File: config.mk
export PLATFORM = asap7
export DESIGN_NAME = preproc_frame_sequencer_flat
export DESIGN_NICKNAME = d
export VERILOG_FILES = /design/src/rtl/preproc_frame_sequencer_pkg.sv /design/src/rtl/preproc_frame_sequencer_if.sv /design/src/rtl/preproc_timeout_counter.sv /design/src/rtl/preproc_frame_sequencer.sv /design/src/flat_wrapper.sv
export SDC_FILE = /design/constraint.sdc
export NUM_CORES = 1
export LEC_CHECK = 0
export ABC_AREA = 1
export BUFFER_PORTS_ARGS = -buffer_cell BUFx2_ASAP7_75t_R
export CAP_MARGIN = 10
export CORE_ASPECT_RATIO = 2
export CORE_MARGIN = 2
export CORE_UTILIZATION = 40
export CORNER = BC
export CTS_CLUSTER_DIAMETER = 25
export DETAILED_ROUTE_END_ITERATION = 6
export GPL_ROUTABILITY_DRIVEN = 1
export PLACE_DENSITY = 0.65
export SLEW_MARGIN = 5
export SYNTH_ARGS = -nofsm -noshare
export SYNTH_HDL_FRONTEND = slang
export SYNTH_SLANG_ARGS = --single-unit
File: constraint.sdc
# times in ps, capacitances in fF
create_clock -name clk -period 300 [get_ports clk]
set_input_delay 45 -clock clk [delete_from_list [all_inputs] [get_ports clk]]
set_output_delay 45 -clock clk [all_outputs]
set_load 5 [all_outputs]
File: src/rtl/preproc_frame_sequencer_pkg.sv
`default_nettype none
// ----------------------------------------------------------------------------
// preproc_frame_sequencer_pkg : shared state encoding, widths and frame defaults
// Rev 1.0
// ----------------------------------------------------------------------------
package preproc_frame_sequencer_pkg;

  localparam int PIX_W       = 24;
  localparam int GS_W        = 8;
  localparam int DEF_FRAME_W = 8;
  localparam int DEF_FRAME_H = 4;
  localparam int DEF_TIMEOUT = 16;

  typedef enum logic [2:0] {
    ST_IDLE    = 3'd0,
    ST_READ    = 3'd1,
    ST_LATCH   = 3'd2,
    ST_CONVERT = 3'd3,
    ST_WRITE   = 3'd4,
    ST_DONE    = 3'd5
  } state_t;

  function automatic int frame_pixels(input int w, input int h);
    return w * h;
  endfunction

endpackage
`default_nettype wire

File: src/rtl/preproc_frame_sequencer_if.sv
`default_nettype none
// ----------------------------------------------------------------------------
// preproc_frame_sequencer_if : RGB read port, rgb2gs handshake and grayscale write port
// Rev 1.0
// ----------------------------------------------------------------------------
interface preproc_frame_sequencer_if #(
  parameter int ADDR_W = 16
) ();
  import preproc_frame_sequencer_pkg::*;

  logic              rd_en;
  logic [ADDR_W-1:0] rd_addr;
  logic [PIX_W-1:0]  rd_data;
  logic [PIX_W-1:0]  gs_rgb;
  logic              gs_rgb_en;
  logic [GS_W-1:0]   gs_in;
  logic              gs_valid;
  logic              wr_en;
  logic [ADDR_W-1:0] wr_addr;
  logic [GS_W-1:0]   wr_data;

  modport master (
    output rd_en, rd_addr, gs_rgb, gs_rgb_en, wr_en, wr_addr, wr_data,
    input  rd_data, gs_in, gs_valid
  );

  modport slave (
    input  rd_en, rd_addr, gs_rgb, gs_rgb_en, wr_en, wr_addr, wr_data,
    output rd_data, gs_in, gs_valid
  );

endinterface
`default_nettype wire

File: src/rtl/preproc_timeout_counter.sv
`default_nettype none
// ----------------------------------------------------------------------------
// preproc_timeout_counter : counts converter wait cycles, flags the last allowed one
// Rev 1.0
// ----------------------------------------------------------------------------
module preproc_timeout_counter
  import preproc_frame_sequencer_pkg::*;
#(
  parameter int TIMEOUT = DEF_TIMEOUT
) (
  input  logic clk,
  input  logic rst_n,
  input  logic clear,
  input  logic enable,
  output logic expired
);

  localparam int              c_cnt_w = $clog2(TIMEOUT + 1);
  localparam logic [c_cnt_w-1:0] c_last = c_cnt_w'(TIMEOUT - 1);

  logic [c_cnt_w-1:0] r_count;

  always_ff @(posedge clk or negedge rst_n) begin
    if (!rst_n) begin
      r_count <= '0;
    end else if (clear) begin
      r_count <= '0;
    end else if (enable && !expired) begin
      r_count <= r_count + 1'b1;
    end
  end

  // Expiry is reported during the TIMEOUT-th waiting cycle so the FSM leaves on that edge.
  assign expired = enable && (r_count == c_last);

endmodule
`default_nettype wire

File: src/rtl/preproc_frame_sequencer.sv
`default_nettype none
// ----------------------------------------------------------------------------
// preproc_frame_sequencer : walks a frame pixel by pixel through read, rgb2gs, write
// Rev 1.0
// ----------------------------------------------------------------------------
module preproc_frame_sequencer
  import preproc_frame_sequencer_pkg::*;
#(
  parameter int FRAME_W = DEF_FRAME_W,
  parameter int FRAME_H = DEF_FRAME_H,
  parameter int ADDR_W  = 16,
  parameter int TIMEOUT = DEF_TIMEOUT
) (
  input  logic clk,
  input  logic rst_n,
  input  logic start,
  input  logic abort,
  output logic busy,
  output logic done,
  output logic timeout_err,
  preproc_frame_sequencer_if.master bus
);

  localparam int                c_npix     = frame_pixels(FRAME_W, FRAME_H);
  localparam logic [ADDR_W-1:0] c_last_idx = ADDR_W'(c_npix - 1);

  state_t            r_state;
  state_t            w_state_next;
  logic [ADDR_W-1:0] r_idx;
  logic [PIX_W-1:0]  r_gs_rgb;
  logic [GS_W-1:0]   r_wr_data;
  logic              r_timeout_err;
  logic              w_clr_frame;
  logic              w_inc_idx;
  logic              w_ld_rgb;
  logic              w_ld_gs;
  logic              w_set_timeout;
  logic              w_wait_clr;
  logic              w_wait_en;
  logic              w_expired;

  assign w_wait_clr = (r_state == ST_IDLE) || (r_state == ST_LATCH);
  assign w_wait_en  = (r_state == ST_CONVERT) && !bus.gs_valid;

  preproc_timeout_counter #(
    .TIMEOUT (TIMEOUT)
  ) u_timeout (
    .clk     (clk),
    .rst_n   (rst_n),
    .clear   (w_wait_clr),
    .enable  (w_wait_en),
    .expired (w_expired)
  );

  always_ff @(posedge clk or negedge rst_n) begin
    if (!rst_n) begin
      r_state <= ST_IDLE;
    end else begin
      r_state <= w_state_next;
    end
  end

  always_comb begin
    w_state_next  = r_state;
    w_clr_frame   = 1'b0;
    w_inc_idx     = 1'b0;
    w_ld_rgb      = 1'b0;
    w_ld_gs       = 1'b0;
    w_set_timeout = 1'b0;
    case (r_state)
      ST_IDLE: begin
        if (start && !abort) begin
          w_state_next = ST_READ;
          w_clr_frame  = 1'b1;
        end
      end
      ST_READ:  w_state_next = ST_LATCH;
      ST_LATCH: begin
        w_ld_rgb     = 1'b1;
        w_state_next = ST_CONVERT;
      end
      ST_CONVERT: begin
        // A result arriving in the last allowed cycle still wins over expiry.
        if (bus.gs_valid) begin
          w_ld_gs      = 1'b1;
          w_state_next = ST_WRITE;
        end else if (w_expired) begin
          w_set_timeout = 1'b1;
          w_state_next  = ST_IDLE;
        end
      end
      ST_WRITE: begin
        if (r_idx == c_last_idx) begin
          w_state_next = ST_DONE;
        end else begin
          w_inc_idx    = 1'b1;
          w_state_next = ST_READ;
        end
      end
      ST_DONE:  w_state_next = ST_IDLE;
      default:  w_state_next = ST_IDLE;
    endcase
    if (abort && (r_state != ST_IDLE)) begin
      w_state_next  = ST_IDLE;
      w_inc_idx     = 1'b0;
      w_ld_gs       = 1'b0;
      w_set_timeout = 1'b0;
    end
  end

  always_ff @(posedge clk or negedge rst_n) begin
    if (!rst_n) begin
      r_idx         <= '0;
      r_gs_rgb      <= '0;
      r_wr_data     <= '0;
      r_timeout_err <= 1'b0;
    end else begin
      if (w_clr_frame) begin
        r_idx         <= '0;
        r_timeout_err <= 1'b0;
      end else if (w_inc_idx) begin
        r_idx <= r_idx + 1'b1;
      end
      if (w_set_timeout) begin
        r_timeout_err <= 1'b1;
      end
      if (w_ld_rgb) begin
        r_gs_rgb <= bus.rd_data;
      end
      if (w_ld_gs) begin
        r_wr_data <= bus.gs_in;
      end
    end
  end

  // Strobes decode straight from the state so reset clears them without waiting for a clock.
  assign busy          = (r_state != ST_IDLE) && (r_state != ST_DONE);
  assign done          = (r_state == ST_DONE);
  assign timeout_err   = r_timeout_err;
  assign bus.rd_en     = (r_state == ST_READ);
  assign bus.rd_addr   = r_idx;
  assign bus.gs_rgb    = r_gs_rgb;
  assign bus.gs_rgb_en = (r_state == ST_CONVERT);
  assign bus.wr_en     = (r_state == ST_WRITE);
  assign bus.wr_addr   = r_idx;
  assign bus.wr_data   = r_wr_data;

endmodule
`default_nettype wire

File: src/flat_wrapper.sv
// flat-port wrapper written by rule: the top's interface ports become plain ports
module preproc_frame_sequencer_flat import preproc_frame_sequencer_pkg::*;
#(
  parameter int FRAME_W = DEF_FRAME_W,
  parameter int FRAME_H = DEF_FRAME_H,
  parameter int ADDR_W  = 16,
  parameter int TIMEOUT = DEF_TIMEOUT
)
  (clk, rst_n, start, abort, busy, done, timeout_err, bus_rd_en, bus_rd_addr, bus_gs_rgb, bus_gs_rgb_en, bus_wr_en, bus_wr_addr, bus_wr_data, bus_rd_data, bus_gs_in, bus_gs_valid);
  preproc_frame_sequencer_if #(.ADDR_W(ADDR_W)) bus_i ();
  input  logic clk;
  input  logic rst_n;
  input  logic start;
  input  logic abort;
  output logic busy;
  output logic done;
  output logic timeout_err;
  output wire logic [$bits(bus_i.rd_en)-1:0] bus_rd_en;
  output wire logic [$bits(bus_i.rd_addr)-1:0] bus_rd_addr;
  output wire logic [$bits(bus_i.gs_rgb)-1:0] bus_gs_rgb;
  output wire logic [$bits(bus_i.gs_rgb_en)-1:0] bus_gs_rgb_en;
  output wire logic [$bits(bus_i.wr_en)-1:0] bus_wr_en;
  output wire logic [$bits(bus_i.wr_addr)-1:0] bus_wr_addr;
  output wire logic [$bits(bus_i.wr_data)-1:0] bus_wr_data;
  input wire logic [$bits(bus_i.rd_data)-1:0] bus_rd_data;
  input wire logic [$bits(bus_i.gs_in)-1:0] bus_gs_in;
  input wire logic [$bits(bus_i.gs_valid)-1:0] bus_gs_valid;
  assign bus_rd_en = bus_i.rd_en;
  assign bus_rd_addr = bus_i.rd_addr;
  assign bus_gs_rgb = bus_i.gs_rgb;
  assign bus_gs_rgb_en = bus_i.gs_rgb_en;
  assign bus_wr_en = bus_i.wr_en;
  assign bus_wr_addr = bus_i.wr_addr;
  assign bus_wr_data = bus_i.wr_data;
  assign bus_i.rd_data = bus_rd_data;
  assign bus_i.gs_in = bus_gs_in;
  assign bus_i.gs_valid = bus_gs_valid;
  preproc_frame_sequencer #(.FRAME_W(FRAME_W), .FRAME_H(FRAME_H), .ADDR_W(ADDR_W), .TIMEOUT(TIMEOUT)) u_core (.clk(clk), .rst_n(rst_n), .start(start), .abort(abort), .busy(busy), .done(done), .timeout_err(timeout_err), .bus(bus_i));
endmodule
==> impl_metrics.env, run 1 <==
export IMPL_status="finished clean"
export IMPL_grt_overflow_total=0
export IMPL_combPwrFrac_pct=49.2
export IMPL_vdd_ir_drop_max_v=0.003924
export IMPL_instances_no_fill=637
export IMPL_end_kind="primary output"
export IMPL_vias=3600
export IMPL_finalHoldViolCount=0
export IMPL_seq_area_um2=21.61
export IMPL_synth_cells=378
export IMPL_critical_path_buf_inv_count=1
export IMPL_ant_nets=0
export IMPL_core_um2=119.7
export IMPL_skew_ps=2.782
export IMPL_wl_per_cell_um=1.821
export IMPL_p_clk_share_pct=19.2
export IMPL_ys_ff_latch=57
export IMPL_grt_max_degree=58
export IMPL_grt_setup_unrepaired="false"
export IMPL_slew_viol_final=0
export IMPL_critPathMaxStageDelay_ps=66
export IMPL_period_share_pct=78.84
export IMPL_dp_cells=622
export IMPL_power_frac_seq_pct=31.6
export IMPL_max_freq_mhz=4228
export IMPL_syn_area_per_cell_um2=0.1300
export IMPL_gp_congestion=0.5327
export IMPL_worstPathRequired_ps=255
export IMPL_r2r_cells=8
export IMPL_hold_path_class="input port to flip-flop"
export IMPL_swShare_pct=43.26
export IMPL_die_w_um=11.84
export IMPL_power_density_nw_per_um2=20890
export IMPL_cts_setup_buffers=0
export IMPL_synth_distinct_cells=30
export IMPL_cp_depth=4
export IMPL_period_minus_slack_ps=236.5
export IMPL_worst_path_max_fanout=7
export IMPL_clock_sinks=57
export IMPL_fill_cells=717
export IMPL_wl_m3_um=605
export IMPL_startpoint="u_core.r_state[2]"
export IMPL_slew_headroom_pct=34.42
export IMPL_crit_slowest_cell="DFFASRHQNx1"
export IMPL_dr_wl_m4_um=127
export IMPL_n_antenna_cell=0
export IMPL_critPathCapture="busy"
export IMPL_tns_ps=0
export IMPL_syn_area_um2=49.14
export IMPL_p_sw_mw=0.5578
export IMPL_reg2reg_from="u_core.bus.rd_addr[1]"
export IMPL_grt_pass1_wl_um=1817
export IMPL_multi_input_area_um2=21.36
export IMPL_ys_warn_count=1
export IMPL_cts_buffers=9
export IMPL_drt_m2_wl_um=374
export IMPL_holdBufCountCts=0
export IMPL_rows=57
export IMPL_clock_root_buffer="BUFx4"
export IMPL_start_util_pct=41.06
export IMPL_io_pins=107
export IMPL_port_buffers=106
export IMPL_firstDrtPassIters=4
export IMPL_cts_tree="built"
export IMPL_viasPerCell=5.651
export IMPL_grt_pass1_vias=3428
export IMPL_path_clk_slew_ps=15
export IMPL_seq_area_frac_synth_pct=43.98
export IMPL_drc_errors=0
export IMPL_worstSetupPathType="flip-flop to primary output"
export IMPL_post_dp_cell_area_um2=59.89
export IMPL_crit_family="flip-flops"
export IMPL_setup_viol=0
export IMPL_path_cells="NAND2x2 -> NOR2x2 -> NOR2x1 -> BUFx2"
export IMPL_dpl_hpwl_um=952.2
export IMPL_post_route_cells_drive_above_1_share_pct=31.17
export IMPL_htree_levels=3
export IMPL_drt_wl_total_um=1160
export IMPL_p_int_mw=0.7314
export IMPL_cts_resized=0
export IMPL_fin_area_um2=61.72
export IMPL_worst_setup_path_start_kind="flip-flop"
export IMPL_r2r_slack_ps=69
export IMPL_worst_slew_pin_slew_ps=209.9
export IMPL_clockBufferDepth=2
export IMPL_clkLatencyLatePin_ps=46
export IMPL_fp_dieH_um=19.67
export IMPL_crit_arrival_ps=192
export IMPL_syn_to_final_growth_pct=25.61
export IMPL_p_leak_nw=29.20
export IMPL_die_area_um2=232.8
export IMPL_cap_violations=0
export IMPL_grt_use_total_pct=6.168
export IMPL_drt_iter0_markers=75
export IMPL_reg2reg_to="u_core.bus.rd_addr[7]"
export IMPL_nets=556
## worst min path at each step
stage	cells past startpoint	startpoint	endpoint
2_1_floorplan	0	rst_n	u_core.bus.gs_rgb[0]
3_3_place_gp	1	u_core.u_timeout.r_count[4]	u_core.u_timeout.r_count[4]
3_5_place_dp	1	u_core.u_timeout.r_count[4]	u_core.u_timeout.r_count[4]
4_1_cts	2	bus_gs_in[5]	u_core.bus.wr_data[5]
5_1_grt	2	bus_gs_in[5]	u_core.bus.wr_data[5]
6_report	2	bus_gs_in[5]	u_core.bus.wr_data[5]
## cells in the mapped netlist (all sizes together)
cell type	instances	area [um^2]
OAI21	9	1.050
OR5	1	0.1166
INV	70	3.120
OA211	1	0.1166
TIEHI	1	0.04374
NOR3	6	0.9623
NAND3	4	0.6415
BUF	35	3.003
AND3	29	2.537
OR3	2	0.1750
OA21	10	1.021
AOI211	2	0.3499
AND2	10	0.8748
XNOR2	1	0.1604
OR2	2	0.1750
NAND2	52	4.782
NOR2	34	3.149
XOR2	4	0.6415
OR4	2	0.2041
AO32	1	0.1166
AO21	35	3.062
DFFASRHQN	57	21.61
OAI22	2	0.2916
AOI21	8	0.9331
## flip-flops by register name, indices dropped and copies added, names as in the netlist
signal,count
u_core.bus.rd_addr,16
u_core.r_state,3
u_core.bus.gs_rgb,24
u_core.timeout_err,1
u_core.u_timeout.r_count,5
u_core.bus.wr_data,8
## per-layer routing
layer	share of wire [%]	GRT usage (%)
M7	0	0
M6	0	0
M5	4.5	2.112
M4	11	2.837
M3	52	13.27
M2	32	11.73
## stage by stage
step | worst slack, ps | hold slack [ps] | util, % | total power, mW
2_1_floorplan | 105.8 | 28.10 | - | 0.9044
3_3_place_gp | 75.72 | 41.67 | 50.05 | 1.048
3_5_place_dp | 73.93 | 41.78 | 50.05 | 1.055
4_1_cts | 60.95 | 10.72 | 51.57 | 1.302
5_1_grt | 54.36 | 8.895 | 51.57 | 1.339
6_report | 63.48 | 12.31 | 51.57 | 1.289
## cells in the final DEF, fill, tap and decap left out, drive strengths merged
cell type / count
DFFASRHQN: 57
OR5: 1
AND3: 29
AO32: 1
AOI211: 2
BUF: 121
NOR2: 34
XNOR2: 1
OR3: 2
OAI21: 9
OR2: 2
NAND2: 52
NAND3: 4
OA211: 1
OA21: 10
XOR2: 4
OAI22: 2
NOR3: 6
AND2: 10
TIEHI: 57
OR4: 2
AO21: 35
INV: 73
AOI21: 8
## cell type report
class,instances,area share [%]
timing repair buffer,109,12.95
sequential,57,35.01
tie,57,4.040
inverter,70,5.056
clock inverter,3,0.4252
clock buffer,12,2.528
tap,114,5.386
multi-input combinational,215,34.61
## power groups by stage
stage | Combinational [mW] | Sequential, mW | Clock, mW
floorplan | 0.497 | 0.408 | 0
global placement | 0.634 | 0.414 | 0
detailed placement | 0.640 | 0.415 | 0
CTS | 0.642 | 0.408 | 0.252
global route | 0.666 | 0.412 | 0.261
finish | 0.634 | 0.407 | 0.247
## logic make-up after synthesis
group / share of synthesized area, %
AOI/OAI and AO/OA: 14.12
xor gates and xnor gates: 1.632
buffers and inverters: 12.46
DFF: 43.98
other: 0.08902
and+or+nand+nor: 27.72
No activity file was read; power rests on OpenSTA's default activity.
==> inputs of run 2 (changes only) <==
PLACE_DENSITY = 0.67   (was 0.65)
clock period = 194 ps   (was 300 ps; I/O delays follow)
==> run 2 against run 1 <==
Effect of this change: combinational power is 72% higher; first-iteration DRC count is 40% higher; clock skew is 0.28 ps lower; register-to-register slack worse by 63 ps; global-route usage is 0.089 points higher; worst hold slack worse by 9.5 ps; flip-flop and latch count stayed put; setup slack worse by 61 ps; utilization is 3.9 points higher; final cell count is 7.5% higher; critical endpoint unchanged; largest cell class is now multi-input combinational cells.
==> impl_metrics.env, run 2 (synthesis gave the netlist of run 1 again) <==
export IMPL_n_antenna_cell=0
export IMPL_period_share_pct=98.63
export IMPL_cts_tree="built"
export IMPL_worst_path_max_fanout=3
export IMPL_grt_overflow_total=0
export IMPL_clockBufferDepth=2
export IMPL_nets=603
export IMPL_start_util_pct=41.06
export IMPL_p_leak_nw=35.10
export IMPL_max_freq_mhz=5226
export IMPL_dpl_hpwl_um=962.2
export IMPL_port_buffers=106
export IMPL_htree_levels=3
export IMPL_worst_setup_path_start_kind="flip-flop"
export IMPL_clock_root_buffer="BUFx4"
export IMPL_setup_viol=0
export IMPL_tns_ps=0
export IMPL_die_w_um=11.84
export IMPL_worstPathRequired_ps=165
export IMPL_grt_pass1_vias=3680
export IMPL_power_mw=2.089
export IMPL_finalHoldViolCount=0
export IMPL_gp_congestion=0.5341
export IMPL_vias=3732
export IMPL_grt_use_total_pct=6.257
export IMPL_grt_pass1_wl_um=1861
export IMPL_path_clk_slew_ps=16
export IMPL_grt_max_degree=27
export IMPL_final_cell_mix="BUFx2 (112), INVx1 (65), DFFASRHQNx1 (57), TIEHIx1 (57), NAND2x1 (46)"
export IMPL_hold_path_class="input port to async pin"
export IMPL_end_kind="primary output"
export IMPL_syn_to_final_growth_pct=35.01
export IMPL_wl_per_cell_um=1.737
export IMPL_viasPerCell=5.448
export IMPL_ant_nets=0
export IMPL_rows=57
export IMPL_path_cells="BUFx3 -> NAND2x2 -> NOR2x2 -> NOR2x1 -> BUFx3"
export IMPL_fin_area_um2=66.34
export IMPL_slew_headroom_pct=75.27
export IMPL_cpMostUsedCell="BUFx3"
export IMPL_final_common_cell="BUFx2"
export IMPL_clkLatencyLatePin_ps=46
export IMPL_skew_ps=2.504
export IMPL_slew_viol_final=0
export IMPL_worst_slew_pin_slew_ps=79.14
export IMPL_power_density_nw_per_um2=31490
export IMPL_core_um2=119.7
export IMPL_clock_sinks=57
export IMPL_largest_reg_flops=24
export IMPL_grt_setup_unrepaired="true"
export IMPL_vdd_ir_drop_max_v=0.006629
export IMPL_drt_iter0_markers=105
export IMPL_post_dp_cell_area_um2=62.61
export IMPL_status="finished clean"
export IMPL_post_route_cells_drive_above_1_share_pct=37.65
export IMPL_die_area_um2=232.8
export IMPL_worstSetupPathType="flip-flop to primary output"
export IMPL_cts_buffers=9
export IMPL_cap_violations=0
export IMPL_crit_arrival_ps=162
export IMPL_critPathMaxStageDelay_ps=48
export IMPL_fp_dieH_um=19.67
export IMPL_io_pins=107
export IMPL_period_minus_slack_ps=191.3
export IMPL_crit_slowest_cell="DFFASRHQNx1"
export IMPL_drt_wl_total_um=1190
export IMPL_drc_errors=0
export IMPL_firstDrtPassIters=2
-- run 2: changes by cell type in the layout (fill, tap and decap cells not counted), moves of 2 or more --
cell | previous run | this run
BUFx3 | 3 | 39
BUFx2 | 106 | 112
BUFx6f | 0 | 4
INVx3 | 0 | 2
INVx4 | 3 | 1
INVx5 | 0 | 2
NAND2x1 | 48 | 46
NAND2x2 | 4 | 6
-- run 2: worst paths after layout --
path | from | endpoint | slack [ps] | cells past startpoint
hold / removal | rst_n | u_core.bus.gs_rgb[14] | 3 | 2
max in group asynchronous | rst_n | u_core.u_timeout.r_count[4] | 131 | 3
min in group clk | bus_rd_data[5] | u_core.bus.gs_rgb[5] | 3 | 3
setup reg to reg | u_core.r_state[0] | u_core.bus.rd_addr[5] | 6 | 8
setup / recovery | u_core.r_state[0] | busy | 3 | 5
hold reg to reg | u_core.u_timeout.r_count[4] | u_core.u_timeout.r_count[4] | 42 | 1
-- run 2: repair_timing --
item,CTS,global route
setup endpoints to repair,34,18
hold buffers,9,0
endpoints found under the hold margin,29,0
setup buffers,5,4
pin swaps,1,6
resized for setup,2,11
cloned,0,0
-- run 2: per-layer routing --
metal / track usage [%] / wire length (um) / up-vias
M1: - / - / 1473
M2: 12.58 / 405 / 2008
M3: 13.23 / 614 / 203
M4: 2.402 / 119 / 48
M5: 2.181 / 50 / 0
M6: 0 / 0 / 0
M7: 0 / 0 / -
-- run 2: power breakdown --
part	internal [mW]	leakage (nW)	switching (mW)	total (mW)
registers	0.554	6.24	0.0614	0.615
logic	0.439	27.4	0.654	1.09
clock network	0.196	1.47	0.185	0.381
-- run 2: layout make-up --
class                      count  area, um^2
sequential                    57       21.61
multi-input combinational    215       21.68
tap                          114       3.324
inverter                      70       3.135
fill                         666       53.33
tie                           57       2.493
clock inverter                 5      0.4374
timing repair buffer         156       12.28
clock buffer                  11       1.385
-- run 2: through the flow --
step	setup slack, ps	util (%)	hold slack (ps)	instances
floorplan	0.6205	-	12.20	434
global placement	2.640	52.31	41.56	651
detailed placement	-0.7700	52.31	42.12	651
CTS	0.2358	54.78	2.073	681
global route	-3.802	55.43	0.8324	685
finish	2.662	55.43	2.839	685
-- run 2: critical path: cells and delay by family (launching register included) --
kind,cells,cell delay [ps]
DFF,1,48
and+or+nand+nor,3,31
buffers and inverters,2,36
==> inputs of run 3 (changes only) <==
SETUP_SLACK_MARGIN = 40.0   (was unset)
==> run 3 against run 2 <==
Effect of this change: the run now ends with negative setup slack unresolved; sequential share of layout area is 4.1 points lower; largest power group unchanged; total power is 11% higher; clock skew is 1.7 ps higher; wire length is 12% higher; fmax is 4.9% lower; cell area is 14% higher; critical endpoint is now u_core.bus.rd_addr[3]; worst hold slack better by 0.37 ps; critical path depth is 4 higher; global-route usage is 0.69 points higher; first-iteration DRC count is 32% lower; non-clock buffer count is 54 higher.
==> impl_metrics.env, run 3 (synthesis gave the netlist of run 1 again) <==
export IMPL_status="complete, but fails checks"
export IMPL_violations="negative setup slack"
export IMPL_worst_setup_path_start_kind="flip-flop"
export IMPL_dpl_hpwl_um=987.5
export IMPL_nets=658
export IMPL_clock_sinks=57
export IMPL_gp_congestion=0.5331
export IMPL_hold_end="u_core.bus.gs_rgb[4]"
export IMPL_final_cell_mix="BUFx3 (84), BUFx2 (77), DFFASRHQNx1 (57), TIEHIx1 (57)"
export IMPL_drt_m2_wl_um=395
export IMPL_end_kind="flip-flop"
export IMPL_p_leak_nw=49.09
export IMPL_holdPathStages=3
export IMPL_syn_to_final_growth_pct=54.39
export IMPL_rows=57
export IMPL_grt_pass1_vias=4022
export IMPL_period_share_pct=103.7
export IMPL_viasPerCell=5.439
export IMPL_path_clk_slew_ps=19
export IMPL_drc_errors=0
export IMPL_worstPathRequired_ps=227
export IMPL_pre_cts_ws_ps=-0.1652
export IMPL_multi_input_area_um2=22.77
export IMPL_n_antenna_cell=0
export IMPL_wl_per_cell_um=1.801
export IMPL_grt_setup_unrepaired="true"
export IMPL_reg2reg_from="u_core.r_state[0]"
export IMPL_ant_nets=0
export IMPL_firstDrtPassIters=2
export IMPL_grt_max_degree=27
export IMPL_slew_viol_final=0
export IMPL_power_density_nw_per_um2=30610
export IMPL_drt_iter0_markers=71
export IMPL_largest_reg_flops=24
export IMPL_vdd_ir_drop_max_v=0.006646
export IMPL_die_w_um=11.84
export IMPL_htree_levels=3
export IMPL_hold_slack_ps=3.211
export IMPL_post_dp_cell_area_um2=62.93
export IMPL_max_freq_mhz=4971
export IMPL_r2r_slack_ps=-7
export IMPL_startpoint="u_core.r_state[0]"
export IMPL_core_um2=119.7
export IMPL_hold_path_class="input port to flip-flop"
export IMPL_final_common_cell="BUFx3"
export IMPL_grt_overflow_total=0
export IMPL_fin_util_pct=63.39
export IMPL_clkLatencyLatePin_ps=47
export IMPL_fp_dieH_um=19.67
export IMPL_worst_path_max_fanout=6
export IMPL_drt_wl_total_um=1333
export IMPL_dr_wl_m4_um=128
export IMPL_cts_buffers=9
export IMPL_r2r_cells=9
export IMPL_finalHoldViolCount=0
export IMPL_cts_tree="built"
export IMPL_reg2reg_to="u_core.bus.rd_addr[3]"
export IMPL_start_util_pct=41.06
export IMPL_post_route_cells_drive_above_1_share_pct=48.88
export IMPL_crit_arrival_ps=235
export IMPL_cap_violations=0
export IMPL_port_buffers=106
export IMPL_worst_slack_ps=-7.151
export IMPL_min_from="bus_rd_data[4]"
export IMPL_io_pins=107
export IMPL_clockBufferDepth=2
export IMPL_fin_area_um2=75.86
export IMPL_period_minus_slack_ps=201.2
export IMPL_wl_m3_um=736
export IMPL_seq_area_um2=21.61
export IMPL_setup_viol=20
export IMPL_worst_slew_pin_slew_ps=60.56
export IMPL_vias=4025
export IMPL_slew_headroom_pct=81.07
export IMPL_die_area_um2=232.8
export IMPL_grt_pass1_wl_um=2049
export IMPL_skew_ps=4.179
export IMPL_worstSetupPathType="flip-flop to flip-flop"
export IMPL_grt_use_total_pct=6.948
export IMPL_fill_cells=651
export IMPL_tns_ps=-48.38
export IMPL_clock_root_buffer="BUFx4"
[run 3: worst max-delay path by stage]
| stage | end | slack [ps] | cells after the start |
|---|---|---|---|
| 5_1_grt | busy | -10 | 5 |
| 6_report | u_core.bus.rd_addr[3] | -7 | 9 |
| 4_1_cts | u_core.bus.rd_addr[3] | -8 | 9 |
| 2_1_floorplan | u_core.bus.wr_data[5] | 0.8 | 8 |
| 3_5_place_dp | u_core.bus.wr_data[0] | -0.2 | 7 |
| 3_3_place_gp | u_core.bus.wr_data[3] | 2 | 7 |
[run 3: routing by layer]
metal | part of all wire (%) | up-vias | track usage [%]
M7 | 0 | - | 0
M6 | 0 | 0 | 0
M5 | 5.4 | 2 | 2.782
M4 | 9.6 | 63 | 2.854
M3 | 55 | 217 | 15.77
M2 | 30 | 2159 | 12.13
M1 | - | 1584 | -
[run 3: worst max-delay path, stage by stage (launching register included)]
cell	delay [ps]
DFFASRHQNx1	59
BUFx3	23
NAND2x2	10
NOR2x2	12
NAND2x2	11
INVx2	7
OAI21x1	9
BUFx3	22
OA21x2	18
AND2x2	14
[run 3: layout make-up]
| type | count | share of cell area [%] |
|---|---|---|
| Timing Repair Buffer | 210 | 26.58 |
| Inverter | 70 | 4.901 |
| Tap cell | 114 | 4.382 |
| Clock inverter | 5 | 0.5958 |
| Sequential cell | 57 | 28.48 |
| Clock buffer | 11 | 1.749 |
| Multi-Input combinational cell | 216 | 30.02 |
| Tie cell | 57 | 3.287 |
[run 3: repair_timing]
action                                 4_1_cts  5_1_grt
gates cloned                                 5        1
setup buffers                               39       17
resized for setup                          159       32
pin swaps                                   21       23
hold buffers                                11        0
endpoints found under the hold margin       22        0
setup endpoints to repair                   94      102
[run 3: per-stage QoR]
| stage | total power [mW] | std cells |
|---|---|---|
| floorplan | 1.420 | 434 |
| global placement | 1.683 | 651 |
| detailed placement | 1.692 | 651 |
| CTS | 2.231 | 722 |
| global route | 2.397 | 740 |
| finish | 2.322 | 740 |
[run 3: where the power goes]
group	internal, mW	switching [mW]	leakage [nW]
logic	0.601	0.733	41.4
registers	0.554	0.0610	6.24
clock network	0.185	0.188	1.41
